<file path="config.mk">
export PLATFORM = ihp-sg13g2
export DESIGN_NAME = l1d_wb_queue
export DESIGN_NICKNAME = d
export VERILOG_FILES = /design/src/rtl/l1d_wb_queue_pkg.sv /design/src/rtl/l1d_wb_queue_fifo_mem.sv /design/src/rtl/l1d_wb_queue.sv
export SDC_FILE = /design/constraint.sdc
export NUM_CORES = 1
export LEC_CHECK = 0
export ABC_AREA = 1
export BUFFER_PORTS_ARGS = -buffer_cell sg13g2_buf_1
export CORE_ASPECT_RATIO = 0.7
export CORE_UTILIZATION = 36
export CTS_CLUSTER_SIZE = 7
export DETAILED_ROUTE_END_ITERATION = 8
export SYNTH_ARGS = -nofsm -noshare
export SYNTH_HDL_FRONTEND = slang
export SYNTH_SLANG_ARGS = --single-unit
</file>
<file path="constraint.sdc">
create_clock -name clock_i -period 2.5 [get_ports clock_i]
set_input_delay 0.5 -clock clock_i [delete_from_list [all_inputs] [get_ports clock_i]]
set_output_delay 0.5 -clock clock_i [all_outputs]
set_load 0.01 [all_outputs]
</file>
<file path="src/rtl/l1d_wb_queue_pkg.sv">
// Shared core package: writeback widths and L1D opcode constants.
package l1d_wb_queue_pkg;

   // Default register-address and writeback-data widths.
   localparam int unsigned L1D_WB_ADDR_W = 5;
   localparam int unsigned L1D_WB_DATA_W = 16;

   // Queue depth bounds.
   localparam int unsigned L1D_WB_DEPTH_MIN = 4;
   localparam int unsigned L1D_WB_DEPTH_MAX = 16;

   // Opcodes shared with the L1D request path.
   typedef enum logic [1:0] {
      L1D_OP_LOAD  = 2'd0,
      L1D_OP_STORE = 2'd1,
      L1D_OP_AMO   = 2'd2,
      L1D_OP_FLUSH = 2'd3
   } l1d_op_e;

endpackage

</file>
<file path="src/rtl/l1d_wb_queue_fifo_mem.sv">
// Writeback entry storage: two write ports, one asynchronous read port.
// Storage is not reset; the top-level pointers and count define validity.
module wb_fifo_mem #(
   parameter int unsigned DEPTH = 4,
   parameter int unsigned ENT_W = 21,
   parameter int unsigned PTR_W = 2
) (
   input  logic             clock_i,
   input  logic             we0_i,
   input  logic [PTR_W-1:0] waddr0_i,
   input  logic [ENT_W-1:0] wdata0_i,
   input  logic             we1_i,
   input  logic [PTR_W-1:0] waddr1_i,
   input  logic [ENT_W-1:0] wdata1_i,
   input  logic [PTR_W-1:0] raddr_i,
   output logic [ENT_W-1:0] rdata_o
);

   logic [ENT_W-1:0] mem_q [DEPTH];

   // Write both ports; the top guarantees the two indices never collide.
   always_ff @(posedge clock_i) begin
      if (we0_i) mem_q[waddr0_i] <= wdata0_i;
      if (we1_i) mem_q[waddr1_i] <= wdata1_i;
   end

   assign rdata_o = mem_q[raddr_i];

endmodule

</file>
<file path="src/rtl/l1d_wb_queue.sv">
// L1D writeback queue: accepts up to two register writebacks per cycle,
// collapses same-register pairs, and retires one write per cycle in order.
module l1d_wb_queue
   import l1d_wb_queue_pkg::*;
#(
   parameter int unsigned DEPTH  = 4,
   parameter int unsigned ADDR_W = L1D_WB_ADDR_W,
   parameter int unsigned DATA_W = L1D_WB_DATA_W
) (
   input  logic              clock_i,
   input  logic              nReset_i,
   input  logic              wbEnableA_i,
   input  logic [ADDR_W-1:0] wbAddressA_i,
   input  logic [DATA_W-1:0] wbDataA_i,
   input  logic              wbEnableB_i,
   input  logic [ADDR_W-1:0] wbAddressB_i,
   input  logic [DATA_W-1:0] wbDataB_i,
   output logic              stall_o,
   output logic              regWrEnable_o,
   output logic [ADDR_W-1:0] regWrAddress_o,
   output logic [DATA_W-1:0] regWrData_o
);

   localparam int unsigned PTR_W = $clog2(DEPTH);
   localparam int unsigned CNT_W = $clog2(DEPTH + 1);
   localparam int unsigned ENT_W = ADDR_W + DATA_W;
   localparam int unsigned DEPTH_U = DEPTH;
   localparam int unsigned FULL_U  = DEPTH - 1;
   localparam logic [PTR_W:0]   DEPTH_P  = DEPTH_U[PTR_W:0];
   localparam logic [CNT_W-1:0] FULL_LVL = FULL_U[CNT_W-1:0];

   // Pointer advance by 0..2 with wrap modulo DEPTH (DEPTH need not be 2^n).
   function automatic logic [PTR_W-1:0] ptr_add(input logic [PTR_W-1:0] p,
                                                input logic [1:0]       n);
      logic [PTR_W:0] s;
      s = {1'b0, p} + {{(PTR_W-1){1'b0}}, n};
      if (s >= DEPTH_P) s = s - DEPTH_P;
      return s[PTR_W-1:0];
   endfunction

   logic [PTR_W-1:0]  wr_ptr_q, wr_ptr_d;
   logic [PTR_W-1:0]  rd_ptr_q, rd_ptr_d;
   logic [CNT_W-1:0]  count_q, count_d;
   logic              wr_en_q;
   logic [ADDR_W-1:0] wr_addr_q;
   logic [DATA_W-1:0] wr_data_q;

   logic              acc_a, acc_b;
   logic [1:0]        acc_n;
   logic              out_vld;
   logic [PTR_W-1:0]  waddr1;
   logic [ENT_W-1:0]  rdata;
   logic [ENT_W-1:0]  head;
   logic [CNT_W:0]    cnt_sum;

   // Backpressure is a pure decode of the registered count.
   assign stall_o = (count_q >= FULL_LVL);

   // Acceptance: A is dropped when B targets the same register in the
   // same cycle, since B is younger and would overwrite it anyway.
   always_comb begin
      acc_a = wbEnableA_i && !stall_o &&
              !(wbEnableB_i && (wbAddressA_i == wbAddressB_i));
      acc_b = wbEnableB_i && !stall_o;
      acc_n = {1'b0, acc_a} + {1'b0, acc_b};
   end

   // B lands directly after A when both are accepted.
   assign waddr1 = ptr_add(wr_ptr_q, {1'b0, acc_a});

   wb_fifo_mem #(
      .DEPTH (DEPTH),
      .ENT_W (ENT_W),
      .PTR_W (PTR_W)
   ) u_mem (
      .clock_i  (clock_i),
      .we0_i    (acc_a),
      .waddr0_i (wr_ptr_q),
      .wdata0_i ({wbAddressA_i, wbDataA_i}),
      .we1_i    (acc_b),
      .waddr1_i (waddr1),
      .wdata1_i ({wbAddressB_i, wbDataB_i}),
      .raddr_i  (rd_ptr_q),
      .rdata_o  (rdata)
   );

   // Head selection: stored entry if any, else bypass the oldest new request.
   // Bypassed entries are still written to storage so pointers stay aligned.
   always_comb begin
      head    = rdata;
      out_vld = (count_q != '0) || (acc_n != 2'd0);
      if (count_q == '0) begin
         if (acc_a) head = {wbAddressA_i, wbDataA_i};
         else       head = {wbAddressB_i, wbDataB_i};
      end
   end

   // Next-state for pointers and occupancy.
   always_comb begin
      wr_ptr_d = ptr_add(wr_ptr_q, acc_n);
      rd_ptr_d = out_vld ? ptr_add(rd_ptr_q, 2'd1) : rd_ptr_q;
      cnt_sum  = {1'b0, count_q} + {{(CNT_W-1){1'b0}}, acc_n}
                 - {{CNT_W{1'b0}}, out_vld};
      count_d  = cnt_sum[CNT_W-1:0];
   end

   // Queue state and registered write-port outputs; address/data hold when idle.
   always_ff @(posedge clock_i or negedge nReset_i) begin
      if (!nReset_i) begin
         wr_ptr_q  <= '0;
         rd_ptr_q  <= '0;
         count_q   <= '0;
         wr_en_q   <= 1'b0;
         wr_addr_q <= '0;
         wr_data_q <= '0;
      end else begin
         wr_ptr_q <= wr_ptr_d;
         rd_ptr_q <= rd_ptr_d;
         count_q  <= count_d;
         wr_en_q  <= out_vld;
         if (out_vld) begin
            wr_addr_q <= head[ENT_W-1:DATA_W];
            wr_data_q <= head[DATA_W-1:0];
         end
      end
   end

   assign regWrEnable_o  = wr_en_q;
   assign regWrAddress_o = wr_addr_q;
   assign regWrData_o    = wr_data_q;

endmodule
</file>
==> results.ini, run 1 <==
[status]
status=finished with violations
violations=fanout limit

[logic_synthesis]
yosysMostFrequentCell=nand2_1
syn_avg_cell_area_um2=14.3
ys_ff_latch=113
syn_inst=819
ys_seq_area_share_pct=47.3
yosysUniqueCellTypes=26
ys_top_cells_by_count=nand2_1 (173), dfrbpq_1 (113), a21oi_1 (106), nand3_1 (74), o21ai_1 (61)
synth_area_leaders=dfrbpq_1 (47%), nand2_1 (11%), a21oi_1 (8.2%)
yosys_warnings=1
ys.flop_type=dfrbpq_1
synth_top_cell_by_area=dfrbpq_1
syn-cell-area_um2=11700
synth_top_area_share_pct=47.3

[sta]
timing.final.ws_setup_ps=725
period_minus_slack_ps=1770
skew_ps=17.8
setup-violations-final=0
tightestPinTransition_ps=427
tns_ps=0
holdWs_ps=282
drv_fanout=1
fin_crit_sh_pct=71.0
fmax_ghz=0.564
drv_slew=0
hold_violations=0
rsz0062_at_grt=false
slew_headroom_pct=83.0

[cts]
clock_path_buffers=3
cts_resized=0
insertion_delay_ps=380
cts_tree=done
path_clk_slew_ps=20
cts_sinks=113
cts_setup_buffers=0
cts_hold_buffers=0
cts-root-buf=buf_8
cts_made_buffers=49
htreeDepth=5

[global_route]
grt_pass1_vias=6261
track_usage_pct=7.94
grt_overflow=0
antenna_found_initial=0
grt_pass1_wl_um=41700
grt_max_degree=17

[die]
num_rows=39
io_pins=69
die_w_um=251
n_tap_cell=0
die-area_um2=46600
core_area_um2=31700
initial_utilization_pct=37.0
dieHeight_um=186

[setup_path]
start_kind=input pin
r2r_setup_slack_ps=750
worst-path-buf-inv=5
path_delay_family=simple AND/OR/NAND/NOR gates
r2r_cells=10
worstSetupPathType=in -> reg
worstPathRequired_ps=2750
crit_top_cell=buf_1
crit_fanout=8
crit_chain=buf_1, inv_2, nand2_1, nand2_2, nor2_2, nand3_1, nand2_2, inv_2, nor3_1, buf_1, buf_1, o21ai_1
cp_slowest_cell=nor3_1
worstReg2RegEnd=u_mem.mem_q[1][15]$_DFFE_PP_
slowest_delay_ps=360
end_kind=register
r2r_start=count_q[1]$_DFF_PN0_
arrival_ps=2020

[pwr]
p_per_area_nw_per_um2=657
intPower_mw=6.58
p_leak_nw=1160
seqPwrFrac_pct=42.6
power_frac_comb_pct=29.3
p_sw_mw=2.85
max-vdd-ir-drop_mv=33.2
clock_power_share_pct=28.1
swShare_pct=30.2
p_total_mw=9.43

[final_layout]
syn_to_final_growth_pct=22.5
fin_util_pct=45.3
n_antenna_cell=0
stdcell_area_um2=14300
drive_gt1_share_pct=9.65
finalNonFillerCells=1057
final_nets=1090

[worst_hold_path]
hp-start=count_q[2]$_DFF_PN0_
holdPathStages=2
hold_path_class=reg -> reg
holdPathEnd=count_q[2]$_DFF_PN0_

[place]
dpl.hpwl_um=21800
postPlaceCellArea_um2=12800
portBuffers=68
dp_slack_ps=334
place_inst=993
gp_congestion=0.471

[route]
wl_um=27600
antenna_left=0
vias=6058
drc=0
drt-pass1-iter-count=5
via_per_inst=5.73
wire_per_inst_um=26.1
dr.first_iter.drc_count=262

[job]
cap_violations=0

-- area by class of cell --
| cell class | instances | area [µm²] |
|---|---|---|
| Clock buffer | 49 | 1500 |
| Sequential cell | 113 | 5540 |
| Tie cell | 84 | 610 |
| Fill cell | 1960 | 17400 |
| Timing Repair Buffer | 153 | 1140 |
| Multi-Input combinational cell | 580 | 5100 |
| Inverter | 63 | 372 |
| Clock inverter | 15 | 81.6 |
-- worst max-delay path by stage --
| stage | from | to | slack (ps) | cells past startpoint |
|---|---|---|---|---|
| final | wbAddressB_i[2] | regWrData_o[13]$_DFFE_PN0P_ | 730 | 12 |
| after CTS | count_q[1]$_DFF_PN0_ | u_mem.mem_q[1][15]$_DFFE_PP_ | 730 | 10 |
| after global routing | wbAddressB_i[2] | regWrData_o[13]$_DFFE_PN0P_ | 550 | 12 |
| after floorplan | wbAddressB_i[0] | u_mem.mem_q[1][10]$_DFFE_PP_ | 950 | 11 |
| after detailed placement | wbAddressB_i[2] | regWrData_o[8]$_DFFE_PN0P_ | 330 | 13 |
| after global placement | wbAddressB_i[2] | regWrData_o[8]$_DFFE_PN0P_ | 330 | 13 |
-- placed cells by master (no fill, tap or decap), drive strengths merged --
cell type  instances
a21o               3
a21oi            106
a22oi             43
and2               1
buf              202
dfrbpq           113
inv               78
nand2            180
nand2b             3
nand3             74
nand4              1
nor2              51
nor2b             25
nor3              24
o21ai             61
tiehi             84
xnor2              5
xor2               3
-- worst register-to-register path, delay by kind of cell (launching register included) --
family / cells / stage delay [ps]
AND/OR/NAND/NOR: 4 / 640
buffers and inverters: 3 / 430
flip-flops: 1 / 190
AO/OA/AOI/OAI: 3 / 350
-- power groups by stage --
stage,clock network [mW],registers [mW],logic [mW]
finish,2.65,4.01,2.77
floorplan,0,3.96,1.99
global route,2.76,4.07,3.12
global placement,0,4.02,2.69
CTS,2.66,4.01,2.75
detailed placement,0,4.02,2.73
-- layer usage --
metal   vias to the layer above  routed length [µm]  GRT usage [%]
Metal5                        -                   6              0
Metal1                     3203                   -              -
Metal3                      100               14900           15.8
Metal2                     2753               12300           15.8
Metal4                        2                 374         0.0474
-- flip-flops by register name, summed over array words and instances, names as in the netlist --
signal          cells
regWrAddress_o      5
count_q             3
regWrData_o        16
u_mem.mem_q        84
rd_ptr_q            2
wr_ptr_q            2
regWrEnable_o       1
-- cells by family after synthesis --
group / Yosys count / synth area share [%]
other: 1 / 0.0620
AOI/OAI and AO/OA: 213 / 17.2
buffers and inverters: 125 / 9.15
and+or+nand+nor: 359 / 25.3
DFF: 113 / 47.3
xor gates and xnor gates: 8 / 0.991
Power figures use the tool's default switching activity.
==> run 2: changes to the inputs <==
clock period = 1.75 ns   (was 2.5 ns; I/O delays follow)
==> run 2 against run 1 <==
The flow still finishes with violations (fanout limit). Non-clock buffer count grew 30. Largest cell class unchanged. Critical path depth decreased by 2. Clock skew down 9.7 ps. Worst setup slack worse by 580 ps. Via count rose by 0.53%. Critical path type is now reg -> reg.
==> results.ini, run 2 (synthesis gave the netlist of run 1 again) <==
[setup_path]
r2r_cells=10
end_kind=register
slowest_delay_ps=200
cp_slowest_cell=dfrbpq_1
worstPathRequired_ps=2000
path_delay_family=simple AND/OR/NAND/NOR gates
worst-path-buf-inv=2
r2r_setup_slack_ps=140
start_kind=register
worstSetupPathType=reg -> reg
crit_chain=a21o_1, nor2b_2, nand2_2, nand2_2, nand3_1, nor2_2, buf_1, buf_8, a21oi_1, nand2_1
arrival_ps=1850
cp-startpoint=count_q[1]$_DFF_PN0_
crit_top_cell=nand2_2
r2r_start=count_q[1]$_DFF_PN0_
crit_fanout=8
worstReg2RegEnd=u_mem.mem_q[0][19]$_DFFE_PP_
worst-path-stages=10

[place]
dpl.hpwl_um=22700
gp_congestion=0.476
postPlaceCellArea_um2=13400
place_inst=1021
portBuffers=68
dp_slack_ps=-110

[cts]
cts_made_buffers=49
cts_sinks=113
cts_tree=done
path_clk_slew_ps=20
insertion_delay_ps=370
clock_path_buffers=3
htreeDepth=5
cts_hold_buffers=0
cts-root-buf=buf_8

[die]
num_rows=39
io_pins=69
die_w_um=251
initial_utilization_pct=37.0
n_tap_cell=0
dieHeight_um=186
core_area_um2=31700
die-area_um2=46600

[final_layout]
fin_util_pct=47.2
layout.cells.most_common_list=nand2_1 (173), buf_1 (140), dfrbpq_1 (113)
drive_gt1_share_pct=12.4
largest_reg_flops=84
regMostFlops=u_mem.mem_q
mostFrequentLayoutCell=nand2_1
final_nets=1120
stdcell_area_um2=15000
syn_to_final_growth_pct=27.8
finalNonFillerCells=1087
n_antenna_cell=0

[route]
vias=6090
drt-pass1-iter-count=5
wl_um=28400
drc=0
wire_per_inst_um=26.2
antenna_left=0
via_per_inst=5.60
dr.first_iter.drc_count=331

[sta]
tns_ps=0
skew_ps=8.07
period_minus_slack_ps=1610
drv_slew=0
setup-violations-final=0
slew_headroom_pct=90.2
hold_violations=0
timing.final.ws_setup_ps=142
rsz0062_at_grt=false
tightestPinTransition_ps=245
drv_fanout=1
fin_crit_sh_pct=91.9
fmax_ghz=0.622

[worst_hold_path]
holdPathEnd=u_mem.mem_q[3][5]$_DFFE_PP_
holdPathStages=3
hold_path_class=in -> reg
hp-start=wbDataA_i[5]

[global_route]
grt_max_degree=17
grt_pass1_vias=6364
grt_overflow=0
grt_pass1_wl_um=43300
track_usage_pct=8.26
antenna_found_initial=0

[pwr]
max-vdd-ir-drop_mv=25.1
p_per_area_nw_per_um2=936
p_leak_nw=1140

[status]
status=finished with violations
violations=fanout limit

[job]
cap_violations=0

-- run 2: changes by cell type in the layout (fill, tap and decap cells not counted), sizes merged --
| cell | previous run | this run |
|---|---|---|
| buf | 202 | 232 |
-- run 2: tightest hold or removal path, delay by kind of cell --
| family | cells | cell delay, ps |
|---|---|---|
| buffers and inverters | 1 | 60 |
| AO/OA/AOI/OAI | 1 | 60 |
| AND/OR/NAND/NOR | 1 | 40 |
-- run 2: per-layer routing --
| layer | wire, µm | vias to the layer above | track usage [%] |
|---|---|---|---|
| Metal1 | - | 3275 | - |
| Metal3 | 15100 | 98 | 15.9 |
| Metal5 | 9 | - | 0 |
| Metal4 | 552 | 4 | 0 |
| Metal2 | 12800 | 2713 | 17.2 |
-- run 2: area by class of cell --
class	instances	area, µm²
Clock buffer	49	1500
Clock inverter	15	81.6
Fill cell	1920	16700
Inverter	63	372
Multi-Input combinational cell	580	5100
Sequential cell	113	5540
Tie cell	84	610
Timing Repair Buffer	183	1760
-- run 2: worst max-delay path by stage --
stage	to	slack [ps]
global placement	u_mem.mem_q[0][9]$_DFFE_PP_	-60
finish	u_mem.mem_q[0][19]$_DFFE_PP_	140
floorplan	u_mem.mem_q[1][10]$_DFFE_PP_	350
detailed placement	u_mem.mem_q[3][4]$_DFFE_PP_	-110
global route	u_mem.mem_q[0][19]$_DFFE_PP_	30
CTS	u_mem.mem_q[3][6]$_DFFE_PP_	40
-- run 2: through the flow --
| step | hold slack [ps] | power [mW] |
|---|---|---|
| floorplan | 255 | 8.50 |
| global placement | 275 | 10.1 |
| detailed placement | 275 | 10.2 |
| CTS | 176 | 14.0 |
| global route | 173 | 14.8 |
| finish | 186 | 14.0 |
-- run 2: what timing repair did --
item	in CTS	in global routing
endpoints found under the hold margin	0	0
setup endpoints to repair	0	23
gates resized for setup	0	1
setup buffers	0	2
-- run 2: power breakdown --
| group | total [mW] | internal [mW] | switching, mW |
|---|---|---|---|
| Clock | 3.81 | 2.73 | 1.08 |
| Sequential | 5.74 | 5.31 | 0.426 |
| Combinational | 4.47 | 1.77 | 2.70 |
==> run 3: changes to the inputs <==
CELL_PAD_IN_SITES_DETAIL_PLACEMENT = 0   (was not set)
CELL_PAD_IN_SITES_GLOBAL_PLACEMENT = 2   (was not set)
PLACE_DENSITY_LB_ADDON = 0.1   (was not set)
==> run 3 against run 2 <==
The run still ends with fanout limit unresolved. Sequential cell count did not move. First-iteration DRC count rose by 2.7%. Critical path depth fell by 1. Clock power barely moved. Worst setup slack improved by 57 ps. Global-route usage rose by 1.1 points. Utilization rose by 1.1 points. Maximum frequency rose by 3.7%. Cell area rose by 2.2%. Final cell count rose by 2.2%. Hold slack got worse by 4.6 ps. Non-clock buffer count rose by 24. Critical endpoint is now u_mem.mem_q[1][11]$_DFFE_PP_. Largest cell class unchanged. Highest routed layer unchanged.
==> results.ini, run 3 (synthesis gave the netlist of run 1 again) <==
[final_layout]
final_nets=1144
layout.cells.most_common_list=nand2_1 (172), buf_1 (140), dfrbpq_1 (113)
mostFrequentLayoutCell=nand2_1
regMostFlops=u_mem.mem_q
drive_gt1_share_pct=14.3
largest_reg_flops=84
n_antenna_cell=0
finalNonFillerCells=1111
fill_cells=1939
fin_util_pct=48.3
multi_input_area_um2=5100
seqCellArea_um2=5540
stdcell_area_um2=15300
syn_to_final_growth_pct=30.6

[sta]
rsz0062_at_grt=false
setup-violations-final=0
tightestPinTransition_ps=267
skew_ps=11.9
fmax_ghz=0.645
period_minus_slack_ps=1550
hold_violations=0
fin_crit_sh_pct=88.6
holdWs_ps=182
drv_fanout=1
timing.final.ws_setup_ps=199
slew_headroom_pct=89.4
tns_ps=0
drv_slew=0

[place]
place_inst=1046
postPlaceCellArea_um2=13700
portBuffers=68
gp_congestion=0.460
dp_slack_ps=-104
dpl.hpwl_um=25500

[status]
status=finished with violations
violations=fanout limit

[global_route]
grt_pass1_vias=6806
antenna_found_initial=0
grt_overflow=0
grt_max_degree=17
track_usage_pct=9.33
grt_pass1_wl_um=48500

[die]
dieHeight_um=186
num_rows=39
die-area_um2=46600
io_pins=69
die_w_um=251
initial_utilization_pct=37.0
n_tap_cell=0
core_area_um2=31700

[setup_path]
worstSetupPathType=reg -> reg
arrival_ps=1780
cp_slowest_cell=buf_2
worstPathRequired_ps=1980
slowest_delay_ps=210
crit_top_cell=nor2b_2
worst-path-stages=9
crit_fanout=7
end_kind=register
start_kind=register
r2r_cells=9
worst-path-buf-inv=1
path_delay_family=simple AND/OR/NAND/NOR gates
crit_chain=a21o_1, nor2b_2, nand2_2, nand2_2, nand3_1, nor2b_2, buf_2, nor2b_2, o21ai_1

[cts]
htreeDepth=5
clock_path_buffers=3
cts_sinks=113
cts_hold_buffers=0
path_clk_slew_ps=20
cts_tree=done
insertion_delay_ps=370
cts_made_buffers=49
cts-root-buf=buf_8

[pwr]
max-vdd-ir-drop_mv=25.3
p_per_area_nw_per_um2=949
p_leak_nw=1120
p_total_mw=14.5

[route]
wire_per_inst_um=28.9
drt-pass1-iter-count=4
drc=0
via_per_inst=5.68
dr.first_iter.drc_count=340
wl_um=32200
antenna_left=0
vias=6310

[job]
cap_violations=0

[worst_hold_path]
holdPathStages=3
hold_path_class=in -> reg

-- run 3: what timing repair did --
action / CTS / global route
hold endpoints to repair: 0 / 0
resized for setup: 0 / 1
setup endpoints to repair: 0 / 6
setup buffers: 0 / 1
-- run 3: final cells by class --
cell class / instances / share of cell area (%)
clock inverter: 15 / 0.533
clock buffer: 49 / 9.83
multi-input combinational: 580 / 33.3
inverter: 63 / 2.43
sequential: 113 / 36.2
timing repair buffer: 207 / 13.7
tie: 84 / 3.98
-- run 3: worst paths after layout --
path | slack (ps) | endpoint | startpoint
max | 200 | u_mem.mem_q[1][11]$_DFFE_PP_ | count_q[1]$_DFF_PN0_
min | 180 | u_mem.mem_q[3][5]$_DFFE_PP_ | wbDataA_i[5]
max reg2reg | 200 | u_mem.mem_q[1][11]$_DFFE_PP_ | count_q[1]$_DFF_PN0_
min reg2reg | 280 | regWrData_o[0]$_DFFE_PN0P_ | regWrData_o[0]$_DFFE_PN0P_
max in group asynchronous | 1060 | regWrData_o[3]$_DFFE_PN0P_ | nReset_i
min in group asynchronous | 290 | count_q[2]$_DFF_PN0_ | nReset_i
-- run 3: worst register-to-register path, delay by kind of cell (launching register included) --
family          cells  stage delay [ps]
flops               1              200
simple gates        6              730
buf+inv             1              210
compound gates      2              270
-- run 3: routing by layer --
metal   global-route usage (%)  vias up  routed length [µm]
Metal4                  0.0285        4                 485
Metal5                       0        -                   3
Metal2                    19.5     2862               14700
Metal1                       -     3330                   -
Metal3                    17.8      114               17000
-- run 3: report_power, final --
| part | switching (mW) | internal, mW | total, mW |
|---|---|---|---|
| Clock | 1.11 | 2.73 | 3.84 |
| Sequential | 0.434 | 5.31 | 5.74 |
| Combinational | 2.96 | 1.98 | 4.95 |
